==> config.mk <==
export PLATFORM = ihp-sg13g2
export DESIGN_NAME = dm_store_buffer
export DESIGN_NICKNAME = d
export VERILOG_FILES = /design/src/rtl/dm_store_buffer.sv
export SDC_FILE = /design/constraint.sdc
export NUM_CORES = 1
export LEC_CHECK = 0
export ABC_CLOCK_PERIOD_IN_PS = 4400
export BUFFER_PORTS_ARGS = -buffer_cell sg13g2_buf_4
export CAP_MARGIN = 30
export CORE_MARGIN = 17
export CORE_UTILIZATION = 40
export DETAILED_ROUTE_END_ITERATION = 6
export PLACE_DENSITY = 0.7
export SYNTH_ARGS = -nofsm -noshare
export SYNTH_HDL_FRONTEND = slang
export SYNTH_SLANG_ARGS = --single-unit
==> constraint.sdc <==
create_clock -name Clk -period 4.4 [get_ports Clk]
set_input_delay 1.1 -clock Clk [delete_from_list [all_inputs] [get_ports Clk]]
set_output_delay 1.1 -clock Clk [all_outputs]
set_load 0.01 [all_outputs]
==> src/rtl/dm_store_buffer.sv <==
// Store buffer between the MEM stage and the single-ported data memory, with load forwarding.
// Optional store coalescing into the newest entry is enabled by defining STB_COALESCE_EN.
module dm_store_buffer #(
  parameter int unsigned DEPTH  = 4,
  parameter int unsigned ADDR_W = 32
) (
  input  logic              Clk,
  input  logic              reset,
  input  logic              st_valid,
  output logic              st_ready,
  input  logic [ADDR_W-1:0] st_addr,
  input  logic [31:0]       st_data,
  input  logic [3:0]        st_be,
  input  logic              ld_valid,
  input  logic [ADDR_W-1:0] ld_addr,
  output logic [31:0]       ld_data,
  output logic              empty,
  output logic              dm_we,
  output logic [31:0]       dm_addr,
  output logic [31:0]       dm_wd,
  input  logic [31:0]       dm_rd
);

  localparam int unsigned PtrW = $clog2(DEPTH);
  localparam int unsigned WordW = ADDR_W - 2;
  localparam logic [PtrW-1:0] PtrOne = PtrW'(1);
  localparam logic [PtrW:0] CntOne = (PtrW+1)'(1);
  localparam logic [PtrW:0] CntFull = (PtrW+1)'(DEPTH);

  logic [WordW-1:0] addr_q [DEPTH];
  logic [31:0]      data_q [DEPTH];
  logic [3:0]       be_q   [DEPTH];

  logic [PtrW-1:0] head_q, tail_q;
  logic [PtrW:0]   count_q;

  logic [WordW-1:0]  st_word, ld_word;
  logic [PtrW-1:0]   newest, idx;
  logic [ADDR_W-1:0] port_addr;
  logic              full, drain, merge, alloc, coal_ok;

  always_comb begin
    st_word = st_addr[ADDR_W-1:2];
    ld_word = ld_addr[ADDR_W-1:2];
    newest  = tail_q - PtrOne;
    empty   = (count_q == '0);
    full    = (count_q == CntFull);
    drain   = !ld_valid && !empty;
`ifdef STB_COALESCE_EN
    // A single entry being drained this cycle is no longer a merge target.
    coal_ok  = !empty && (addr_q[newest] == st_word) && !(drain && count_q == CntOne);
    st_ready = !full || coal_ok;
    merge    = st_valid && (st_be != 4'b0000) && coal_ok;
`else
    coal_ok  = 1'b0;
    st_ready = !full;
    merge    = 1'b0;
`endif
    alloc = st_valid && st_ready && (st_be != 4'b0000) && !merge;
  end

  // DM port: loads have priority, otherwise retire the head with read-merge-write.
  always_comb begin
    dm_we     = drain;
    port_addr = drain ? {addr_q[head_q], 2'b00} : {ld_word, 2'b00};
    dm_addr   = 32'(port_addr);
    dm_wd     = dm_rd;
    for (int b = 0; b < 4; b++) begin
      if (be_q[head_q][b]) dm_wd[8*b +: 8] = data_q[head_q][8*b +: 8];
    end
  end

  // Oldest to newest so the youngest matching byte wins.
  always_comb begin
    ld_data = dm_rd;
    idx     = head_q;
    for (int unsigned i = 0; i < DEPTH; i++) begin
      idx = head_q + PtrW'(i);
      if (((PtrW+1)'(i) < count_q) && (addr_q[idx] == ld_word)) begin
        for (int b = 0; b < 4; b++) begin
          if (be_q[idx][b]) ld_data[8*b +: 8] = data_q[idx][8*b +: 8];
        end
      end
    end
  end

  always_ff @(posedge Clk or negedge reset) begin
    if (!reset) begin
      head_q  <= '0;
      tail_q  <= '0;
      count_q <= '0;
    end else begin
      if (alloc) tail_q <= tail_q + PtrOne;
      if (drain) head_q <= head_q + PtrOne;
      if (alloc && !drain)      count_q <= count_q + CntOne;
      else if (!alloc && drain) count_q <= count_q - CntOne;
    end
  end

  // Entry payload needs no reset; validity is tracked by the pointers.
  always_ff @(posedge Clk) begin
    if (alloc) begin
      addr_q[tail_q] <= st_word;
      data_q[tail_q] <= st_data;
      be_q[tail_q]   <= st_be;
    end
`ifdef STB_COALESCE_EN
    if (merge) begin
      for (int b = 0; b < 4; b++) begin
        if (st_be[b]) data_q[newest][8*b +: 8] <= st_data[8*b +: 8];
      end
      be_q[newest] <= be_q[newest] | st_be;
    end
`endif
  end

endmodule

==> impl_metrics.tcl, run 1 <==
set metrics [dict create \
    hp-start "tail_q[0]$_DFFE_PN0P_" \
    crit_path_launch_type "input port" \
    drt-pass1-iter-count 5 \
    ios 235 \
    clk_pwr_share 0.143 \
    number_of_cts_inserted_buffers 43 \
    clock_path_buffers 3 \
    worst-setup-path-type "in -> out" \
    powerDensity_nw_per_um2 377 \
    seqPwrFrac 0.351 \
    path_max_fanout 8 \
    fp.dieW_um 348 \
    final_cell_mix "424 x sg13g2_mux2_1, 269 x sg13g2_dfrbpq_1, 264 x sg13g2_tiehi" \
    track_usage 0.0996 \
    run_status "complete, no violations" \
    grt_antenna_before_repair 0 \
    length_of_routed_wiring_on_metal2_um 47600 \
    drv_cap 0 \
    power.share.switching 0.328 \
    critical_path.n_buffers_inverters 6 \
    die_height_um 348 \
    achievable-frequency_mhz 231 \
    total_negative_setup_slack_ps 0 \
    timing.critical_path.max_delay_family "buffers and inverters" \
    fp-row-count 82 \
    synth_warnings 1 \
    max_rail_drop_vdd_uv 6930 \
    drv_fanout 0 \
    crit_chain "buf_4 -> inv_1 -> and2_1 -> nor3_2 -> nand4_1 -> buf_1 -> a22oi_1 -> nand4_1 -> buf_2 -> nor2_2 -> buf_1 -> a221oi_1 -> buf_4" \
    setup_viol 0 \
    cts.hold.buffers_added 0 \
    cts_tree "built" \
    synth_top_area_share 0.336 \
    global_route_wire_length_before_repair_um 140000 \
    netlist_top_cells_area "sg13g2_dfrbpq_1 34%, sg13g2_mux2_1 19%, sg13g2_mux4_1 16%, sg13g2_buf_1 4.3%, sg13g2_xnor2_1 3.2%" \
    maxSlewViolCount 0 \
    layout.core_utilization 0.466 \
    worst_slew_margin_rel 0.782 \
    cp.arrival_ps 3230 \
    floorplan.initialDensity 0.406 \
    finalCritPeriodShare 0.984 \
    seq_area_frac_synth 0.336 \
    syn_inst 2116 \
    post_synth_instance_area_sq_um 39500 \
    hold_violation_count_in_the_final_report 0 \
    required_ps 3300 \
    metal3RoutedLength_um 41800 \
    power.static_leakage_nw 3570 \
    internal_power_w 0.0115 \
    tap_cells 0 \
    cp_slowest_cell "sg13g2_a221oi_1" \
    power.switching_w 0.00560 \
    grt_max_degree 9 \
    syn_avg_cell_area_sq_um 18.7 \
    timing.hold.worst_endpoint "tail_q[0]$_DFFE_PN0P_" \
    final_period_minus_worst_setup_slack_ps 4330 \
    cts_root_buf "sg13g2_buf_16" \
    power.share.combinational 0.506 \
    clk-insertion-delay-late_ps 280 \
    die_outline_area_sq_um 121000 \
    cts_max_level 3 \
    fin_skew_ps 9.58 \
    hold_path.class "reg -> reg" \
    gp_congestion 0.614 \
    cp.depth 13 \
    routedWlPerCell_um 37.3 \
    vias 17600 \
    timing.hold.ws_ps 323 \
    worst_r2r_setup_slack_ps 2220 \
    wirelength_um 94800 \
    rr_worst_depth 9 \
    vias_per_cell 6.94 \
    regToRegEndpoint "addr_q[0][6]$_DFFE_PP_" \
    worst_path_largest_cell_delay_ps 280 \
    drt_drc_violations_left 0 \
    design.core.area_sq_um 97300 \
    holdPathStages 1 \
    area_growth_pct 14.7 \
    diodes_inserted 0 \
    routed_wl_metal4_um 5050 \
    detail-route-antenna-nets 0 \
    synth_top_cell_by_area "sg13g2_dfrbpq_1" \
    tritoncts_num_sinks 271 \
    portBuffers 228 \
    setup.worst_path.end_class "output pin" \
    final_common_cell "sg13g2_mux2_1" \
    globalRouteOverflowTotal 0 \
    drt_iter0_markers 1462 \
    clk_pin_slew_ps 30 \
    totalPowerFinal_w 0.0171 \
    reg2reg_from "count_q[2]$_DFFE_PN0P_" \
    dp_hpwl_um 77300 \
    synth_cell_type_count 39 \
    first_global_vias 17800 \
    yosys_register_bits 271 \
    num-nets-final 2671 \
    drive_above_1_share 0.137 \
    tightestPinTransition_ps 547 \
]
==> what timing repair did <==
item / 4_1_cts / 5_1_grt
setup endpoints to repair: 32 / 32
pin swaps: 3 / 7
setup buffers: 4 / 4
gates cloned: 0 / 0
resized for setup: 2 / 14
==> power groups by stage <==
| stage | combinational [W] | clock, W | sequential [W] |
|---|---|---|---|
| finish | 0.00865 | 0.00244 | 0.00600 |
| floorplan | 0.00728 | 0 | 0.00532 |
| detailed placement | 0.00848 | 0 | 0.00601 |
| global placement | 0.00837 | 0 | 0.00589 |
| CTS | 0.00854 | 0.00245 | 0.00599 |
| global route | 0.00915 | 0.00255 | 0.00615 |
==> cell type report <==
class / count / area [sq um]
fillers: 5516 / 52000
multi-input cells: 1351 / 21900
flip-flops and latches: 271 / 13300
repair buffers: 466 / 5230
clock buffers: 49 / 2220
tie cells: 266 / 1930
inverters: 136 / 758
clock inverters: 1 / 5.44
==> through the flow <==
step / setup slack (ps) / instances / area, sq um
after floorplan: 722 / 2380 / 41400
after global placement: -52.2 / 2483 / 43000
after detailed placement: -76.4 / 2483 / 43000
after CTS: 35.0 / 2537 / 45300
after global routing: -6.86 / 2540 / 45300
final: 68.3 / 2540 / 45300
==> layer usage <==
metal   global-route usage  up-vias  part of all wire
Metal1                   -     8540                 -
Metal2               0.241     8426              0.50
Metal3               0.158      636              0.44
Metal4             0.00679       32             0.053
Metal5             0.00101        -            0.0048
==> worst reg2reg max path, delay by kind of cell, from the launching register on <==
family	cells	stage delay [ps]
DFF	1	220
and+or+nand+nor	4	530
muxes	1	220
buffers and inverters	4	1080
==> synth_stat cells (all sizes together) <==
library cell and count:
tiehi 1, and3 10, a21oi 26, xnor2 88
or4 6, nor2b 38, or3 3, o21ai 97
nor4 24, nand2 100, tielo 1, nor3 81
or2 18, mux4 164, nand4 22, buf 356
mux2 427, and4 7, nand3b 1, nor2 68
a22oi 27, inv 136, dfrbpq 271, and2 21
a221oi 84, a21o 5, nand3 25, nand2b 9
==> registers in the layout, summed over array words and instances (netlist names) <==
signal   flops
addr_q     120
be_q        16
count_q      3
data_q     128
head_q       2
tail_q       2
==> cells by family (layout without fill, tap and decap cells) <==
kind of cell | after synthesis | in the layout | share of synthesized area
muxes | 591 | 591 | 0.354
AOI/OAI and AO/OA | 239 | 239 | 0.0684
and+or+nand+nor | 433 | 433 | 0.0990
buffers and inverters | 492 | 652 | 0.110
other | 2 | 266 | 0.000367
xor gates and xnor gates | 88 | 88 | 0.0323
DFF | 271 | 271 | 0.336
==> worst max path at each step <==
stage | end | from | slack [ps]
2_1_floorplan | ld_data[23] | ld_addr[20] | 720
3_3_place_gp | ld_data[17] | ld_addr[2] | -50
3_5_place_dp | ld_data[17] | ld_addr[2] | -80
4_1_cts | ld_data[31] | head_q[0]$_DFFE_PN0P_ | 30
5_1_grt | ld_data[31] | head_q[0]$_DFFE_PN0P_ | -7
6_report | ld_data[31] | ld_addr[26] | 70
No activity file was read; power rests on OpenSTA's default activity.
==> run 2, diff against run 1 <==
--- a/config.mk
+++ b/config.mk
@@ -9,9 +9,9 @@
 export BUFFER_PORTS_ARGS = -buffer_cell sg13g2_buf_4
 export CAP_MARGIN = 30
 export CORE_MARGIN = 17
-export CORE_UTILIZATION = 40
+export CORE_UTILIZATION = 65
 export DETAILED_ROUTE_END_ITERATION = 6
-export PLACE_DENSITY = 0.7
+export PLACE_DENSITY = 0.95
 export SYNTH_ARGS = -nofsm -noshare
 export SYNTH_HDL_FRONTEND = slang
 export SYNTH_SLANG_ARGS = --single-unit
==> run 2 against run 1 <==
Effect of this change:
- core utilization rose by 29 points
- clock power shrank 8%
- die area is 35% lower
- sequential share of layout area grew 0.25 points
- critical path depth is 1 higher
- cell count fell by 0.71%
- worst hold slack improved by 7.7 ps
- largest power group unchanged
- routed wire length decreased by 0.86%
- setup slack improved by 13 ps
==> impl_metrics.tcl, run 2 (synthesis results as in run 1) <==
set metrics [dict create \
    dp_hpwl_um 73300 \
    regToRegEndpoint "addr_q[2][27]$_DFFE_PP_" \
    timing.critical_path.from "ld_addr[26]" \
    worst_slew_margin_rel 0.751 \
    gp_congestion 0.628 \
    die_outline_area_sq_um 78700 \
    clk-insertion-delay-late_ps 320 \
    cp-endpoint "ld_data[24]" \
    tightestPinTransition_ps 624 \
    detail-route-antenna-nets 0 \
    final_common_cell "sg13g2_mux2_1" \
    num-nets-final 2653 \
    routedWlPerCell_um 37.3 \
    routed_wl_metal4_um 9570 \
    portBuffers 228 \
    power.share.switching 0.334 \
    clk_pin_slew_ps 30 \
    power.static_leakage_nw 1310 \
    wirelength_um 94000 \
    tritoncts_num_sinks 271 \
    fin_skew_ps 15.1 \
    metal3RoutedLength_um 38100 \
    final_cell_mix "424 x sg13g2_mux2_1, 270 x sg13g2_dfrbpq_1, 264 x sg13g2_tiehi" \
    clock_path_buffers 3 \
    setup_viol 0 \
    powerDensity_nw_per_um2 378 \
    register_area_sq_um 13300 \
    internal_power_w 0.0113 \
    largest_reg_flops 128 \
    cp.arrival_ps 3220 \
    drv_cap 0 \
    number_of_cts_inserted_buffers 43 \
    fp-row-count 64 \
    hold_violation_count_in_the_final_report 0 \
    drive_above_1_share 0.134 \
    vias_per_cell 7.38 \
    seqPwrFrac 0.356 \
    diodes_inserted 0 \
    first_global_vias 17800 \
    top_layer "Metal5" \
    drt_iter0_markers 2056 \
    drt-pass1-iter-count 5 \
    placedCellCount 2466 \
    worst-setup-path-type "in -> out" \
    cts_max_level 3 \
    power.share.combinational 0.512 \
    design.core.area_sq_um 59600 \
    cts_root_buf "sg13g2_buf_8" \
    tap_cells 0 \
    grt_max_degree 9 \
    total_negative_setup_slack_ps 0 \
    length_of_routed_wiring_on_metal2_um 45100 \
    drt_drc_violations_left 0 \
    rr_worst_depth 9 \
    layout.core_utilization 0.755 \
    track_usage 0.151 \
    multi_input_area_sq_um 21900 \
    path_max_fanout 7 \
    reg2reg_from "count_q[2]$_DFFE_PN0P_" \
    setup.worst_path.end_class "output pin" \
    hold_path.class "reg -> reg" \
    max_rail_drop_vdd_uv 9520 \
    final_cells 2522 \
    fp.dieW_um 281 \
    cts_tree "built" \
    cts.hold.buffers_added 0 \
    die_height_um 281 \
    globalRouteOverflowTotal 0 \
    ios 235 \
    crit_path_launch_type "input port" \
    final_period_minus_worst_setup_slack_ps 4320 \
    floorplan.initialDensity 0.664 \
    achievable-frequency_mhz 232 \
    n_fill_cell 2241 \
    grt_antenna_before_repair 0 \
    power.switching_w 0.00566 \
    worst_r2r_setup_slack_ps 2180 \
    clk_pwr_share 0.132 \
    grt_setup_unrepaired "false" \
    run_status "complete, no violations" \
    reg_with_most_ffs "data_q" \
    finalCritPeriodShare 0.982 \
    global_route_wire_length_before_repair_um 138000 \
    area_growth_pct 13.7 \
    top_regs "data_q: 128 flops, addr_q: 120 flops, be_q: 16 flops" \
    maxSlewViolCount 0 \
    vias 18600 \
    required_ps 3300 \
    drv_fanout 0 \
]
## run 2: power groups by stage
stage / clock network (W) / registers, W / logic, W
final: 0.00225 / 0.00605 / 0.00869
after global routing: 0.00233 / 0.00617 / 0.00910
after CTS: 0.00225 / 0.00602 / 0.00850
after detailed placement: 0 / 0.00602 / 0.00837
after global placement: 0 / 0.00587 / 0.00811
after floorplan: 0 / 0.00532 / 0.00728
## run 2: layout make-up
class / instances / share of cell area
multi-input cells: 1351 / 0.487
flip-flops and latches: 271 / 0.295
repair buffers: 448 / 0.112
clock buffers: 49 / 0.0451
tie cells: 266 / 0.0429
inverters: 136 / 0.0168
clock inverters: 1 / 0.000121
## run 2: critical path, cell delays in order
cell and delay, ps:
sg13g2_buf_4 70, sg13g2_inv_1 110, sg13g2_buf_1 110, sg13g2_and2_1 100
sg13g2_nor4_1 150, sg13g2_a22oi_1 140, sg13g2_or4_1 230, sg13g2_or3_1 310
sg13g2_buf_2 190, sg13g2_buf_1 140, sg13g2_a221oi_1 190, sg13g2_nor3_1 80
sg13g2_a221oi_1 140, sg13g2_buf_4 160
## run 2: how the worst min path moves through the flow
| stage | startpoint | to | slack, ps | cells after the start |
|---|---|---|---|---|
| after floorplan | be_q[0][3]$_DFFE_PP_ | be_q[0][3]$_DFFE_PP_ | 310 | 1 |
| after global placement | tail_q[0]$_DFFE_PN0P_ | tail_q[0]$_DFFE_PN0P_ | 290 | 1 |
| after detailed placement | tail_q[0]$_DFFE_PN0P_ | tail_q[0]$_DFFE_PN0P_ | 310 | 1 |
| after CTS | addr_q[0][1]$_DFFE_PP_ | addr_q[0][1]$_DFFE_PP_ | 330 | 1 |
| after global routing | addr_q[0][1]$_DFFE_PP_ | addr_q[0][1]$_DFFE_PP_ | 340 | 1 |
| final | addr_q[0][1]$_DFFE_PP_ | addr_q[0][1]$_DFFE_PP_ | 330 | 1 |
## run 2: repair_timing
| item | CTS | global route |
|---|---|---|
| resized for setup | 2 | 8 |
| setup buffers | 0 | 6 |
| setup endpoints to repair | 2 | 32 |
| pin swaps | 0 | 5 |
## run 2: stage by stage
step	worst slack, ps	hold WS, ps	cell area [sq um]	total power [W]
after floorplan	722	307	41400	0.0126
after global placement	143	292	42800	0.0140
after detailed placement	107	305	42800	0.0144
after CTS	64.1	332	44900	0.0168
after global routing	2.72	341	44900	0.0176
final	80.8	331	44900	0.0170
## run 2: metal layers
layer   global-route usage  vias to the layer above
Metal1                   -                     8489
Metal2               0.376                     8618
Metal3               0.223                     1390
Metal4              0.0200                      116
Metal5             0.00296                        -
==> run 3, diff against run 2 <==
--- a/config.mk
+++ b/config.mk
@@ -9,9 +9,9 @@
 export BUFFER_PORTS_ARGS = -buffer_cell sg13g2_buf_4
 export CAP_MARGIN = 30
 export CORE_MARGIN = 17
-export CORE_UTILIZATION = 65
+export CORE_UTILIZATION = 25
 export DETAILED_ROUTE_END_ITERATION = 6
-export PLACE_DENSITY = 0.95
+export PLACE_DENSITY = 0.52
 export SYNTH_ARGS = -nofsm -noshare
 export SYNTH_HDL_FRONTEND = slang
 export SYNTH_SLANG_ARGS = --single-unit
==> run 3 against run 2 <==
Effect of this change:
- first-iteration DRC count shrank 54%
- via count is 9.6% lower
- critical endpoint is now ld_data[14]
- maximum frequency decreased by 0.50%
- routed wire length increased by 9.5%
- cell count grew 1.7%
- highest routed layer unchanged
- sequential share of layout area is 0.46 points lower
- setup slack got worse by 22 ps
- core utilization down 46 points
- non-clock buffer count increased by 43
- sequential power shrank 1%
==> impl_metrics.tcl, run 3 (synthesis results as in run 1) <==
set metrics [dict create \
    crit_chain "buf_4 -> inv_1 -> xnor2_1 -> nor2_1 -> nand4_1 -> or4_1 -> or3_2 -> buf_8 -> a221oi_1 -> nor3_1 -> a221oi_1 -> buf_4" \
    postCtsSetupRepairBufs 0 \
    grt_antenna_before_repair 1 \
    final_cells 2565 \
    drv_cap 0 \
    timing.hold.worst_endpoint "tail_q[0]$_DFFE_PN0P_" \
    dp_hpwl_um 85000 \
    holdPathStages 1 \
    achievable-frequency_mhz 230 \
    worst_slack_ps 59.1 \
    seqPwrFrac 0.349 \
    top_layer "Metal5" \
    floorplan.initialDensity 0.253 \
    routedWlPerCell_um 40.2 \
    worst_path_largest_cell_delay_ps 280 \
    drt-pass1-iter-count 5 \
    reg2reg_from "count_q[2]$_DFFE_PN0P_" \
    global_route_wire_length_before_repair_um 146000 \
    globalRouteOverflowTotal 0 \
    detail-route-antenna-nets 0 \
    reg_with_most_ffs "data_q" \
    length_of_routed_wiring_on_metal2_um 53700 \
    post-place-ws_ps 55.4 \
    power.share.switching 0.328 \
    design.core.area_sq_um 156000 \
    clk_pin_slew_ps 20 \
    power.switching_w 0.00562 \
    drv_fanout 0 \
    powerDensity_nw_per_um2 375 \
    run_status "complete, no violations" \
    vias 16800 \
    diodes_inserted 0 \
    top_regs "data_q: 128 flops, addr_q: 120 flops, be_q: 16 flops" \
    crit_path_launch_type "input port" \
    tightestPinTransition_ps 648 \
    finalCritPeriodShare 0.987 \
    setup_viol 0 \
    cp.arrival_ps 3240 \
    placedCellCount 2515 \
    track_usage 0.0704 \
    first_global_vias 17800 \
    regToRegEndpoint "data_q[3][11]$_DFFE_PP_" \
    clk-insertion-delay-late_ps 280 \
    hold_path.class "reg -> reg" \
    worst_r2r_setup_slack_ps 2240 \
    fin_skew_ps 9.13 \
    final_period_minus_worst_setup_slack_ps 4340 \
    portBuffers 228 \
    total_negative_setup_slack_ps 0 \
    drt_iter0_markers 953 \
    critical_path.n_buffers_inverters 4 \
    area_growth_pct 15.5 \
    clk_pwr_share 0.144 \
    vias_per_cell 6.56 \
    grt_max_degree 9 \
    largest_reg_flops 128 \
    fp-row-count 104 \
    timing.critical_path.max_delay_family "simple AND/OR/NAND/NOR gates" \
    worst-setup-path-type "in -> out" \
    hold_violation_count_in_the_final_report 0 \
    power.share.combinational 0.507 \
    final_common_cell "sg13g2_mux2_1" \
    num-nets-final 2696 \
    tap_cells 0 \
    cp_slowest_cell "sg13g2_or3_2" \
    final_cell_mix "424 x sg13g2_mux2_1, 270 x sg13g2_dfrbpq_1, 264 x sg13g2_tiehi" \
    routed_wl_metal4_um 2840 \
    rr_worst_depth 7 \
    setup.worst_path.end_class "output pin" \
    drive_above_1_share 0.145 \
    cts_root_buf "sg13g2_buf_16" \
    worst_slew_margin_rel 0.742 \
    die_outline_area_sq_um 186000 \
    max_rail_drop_vdd_uv 9380 \
    clock_path_buffers 3 \
    grt_setup_unrepaired "false" \
    cts_tree "built" \
    required_ps 3300 \
    metal3RoutedLength_um 46000 \
    layout.core_utilization 0.293 \
    die_height_um 432 \
    hp-start "tail_q[0]$_DFFE_PN0P_" \
    fp.dieW_um 432 \
    totalPowerFinal_w 0.0171 \
    cts_max_level 3 \
    drt_drc_violations_left 0 \
    power.static_leakage_nw 7190 \
    maxSlewViolCount 0 \
    internal_power_w 0.0115 \
    ios 235 \
    tritoncts_num_sinks 271 \
    number_of_cts_inserted_buffers 43 \
    wirelength_um 103000 \
    gp_congestion 0.533 \
    path_max_fanout 8 \
]
## run 3: repair_timing
action | 4_1_cts | 5_1_grt
resized for setup | 0 | 10
endpoints found under the setup margin | 0 | 17
hold buffers | 0 | 0
## run 3: through the flow
step / hold WS (ps) / cell area (sq um)
final: 305 / 45700
after global routing: 329 / 45700
after CTS: 305 / 45600
after detailed placement: 299 / 43400
after global placement: 299 / 43400
after floorplan: 307 / 41400
## run 3: worst max-delay path by stage
stage / cells after the start / slack (ps) / start / to
2_1_floorplan: 12 / 720 / ld_addr[20] / ld_data[23]
3_3_place_gp: 13 / 70 / ld_addr[28] / ld_data[14]
3_5_place_dp: 13 / 60 / ld_addr[28] / ld_data[14]
4_1_cts: 13 / 60 / ld_addr[28] / ld_data[14]
5_1_grt: 12 / 8 / ld_addr[21] / ld_data[14]
6_report: 12 / 60 / ld_addr[10] / ld_data[14]
## run 3: layout make-up
class | count | area (sq um)
tie | 266 | 1930
inverter | 136 | 755
fill | 10300 | 110000
clock buffer | 49 | 2220
timing repair buffer | 491 | 5570
multi-input combinational | 1351 | 21900
clock inverter | 1 | 5.44
sequential | 271 | 13300
## run 3: power groups by stage
stage	Sequential, W	Clock [W]	Combinational, W
6_report	0.00598	0.00247	0.00868
5_1_grt	0.00615	0.00259	0.00932
4_1_cts	0.00599	0.00249	0.00869
3_5_place_dp	0.00602	0	0.00864
3_3_place_gp	0.00599	0	0.00865
2_1_floorplan	0.00532	0	0.00728
## run 3: layer usage
| layer | vias to the layer above | track usage |
|---|---|---|
| Metal1 | 8562 | - |
| Metal2 | 7877 | 0.168 |
| Metal3 | 373 | 0.116 |
| Metal4 | 17 | 0.00157 |
| Metal5 | - | 0.000896 |
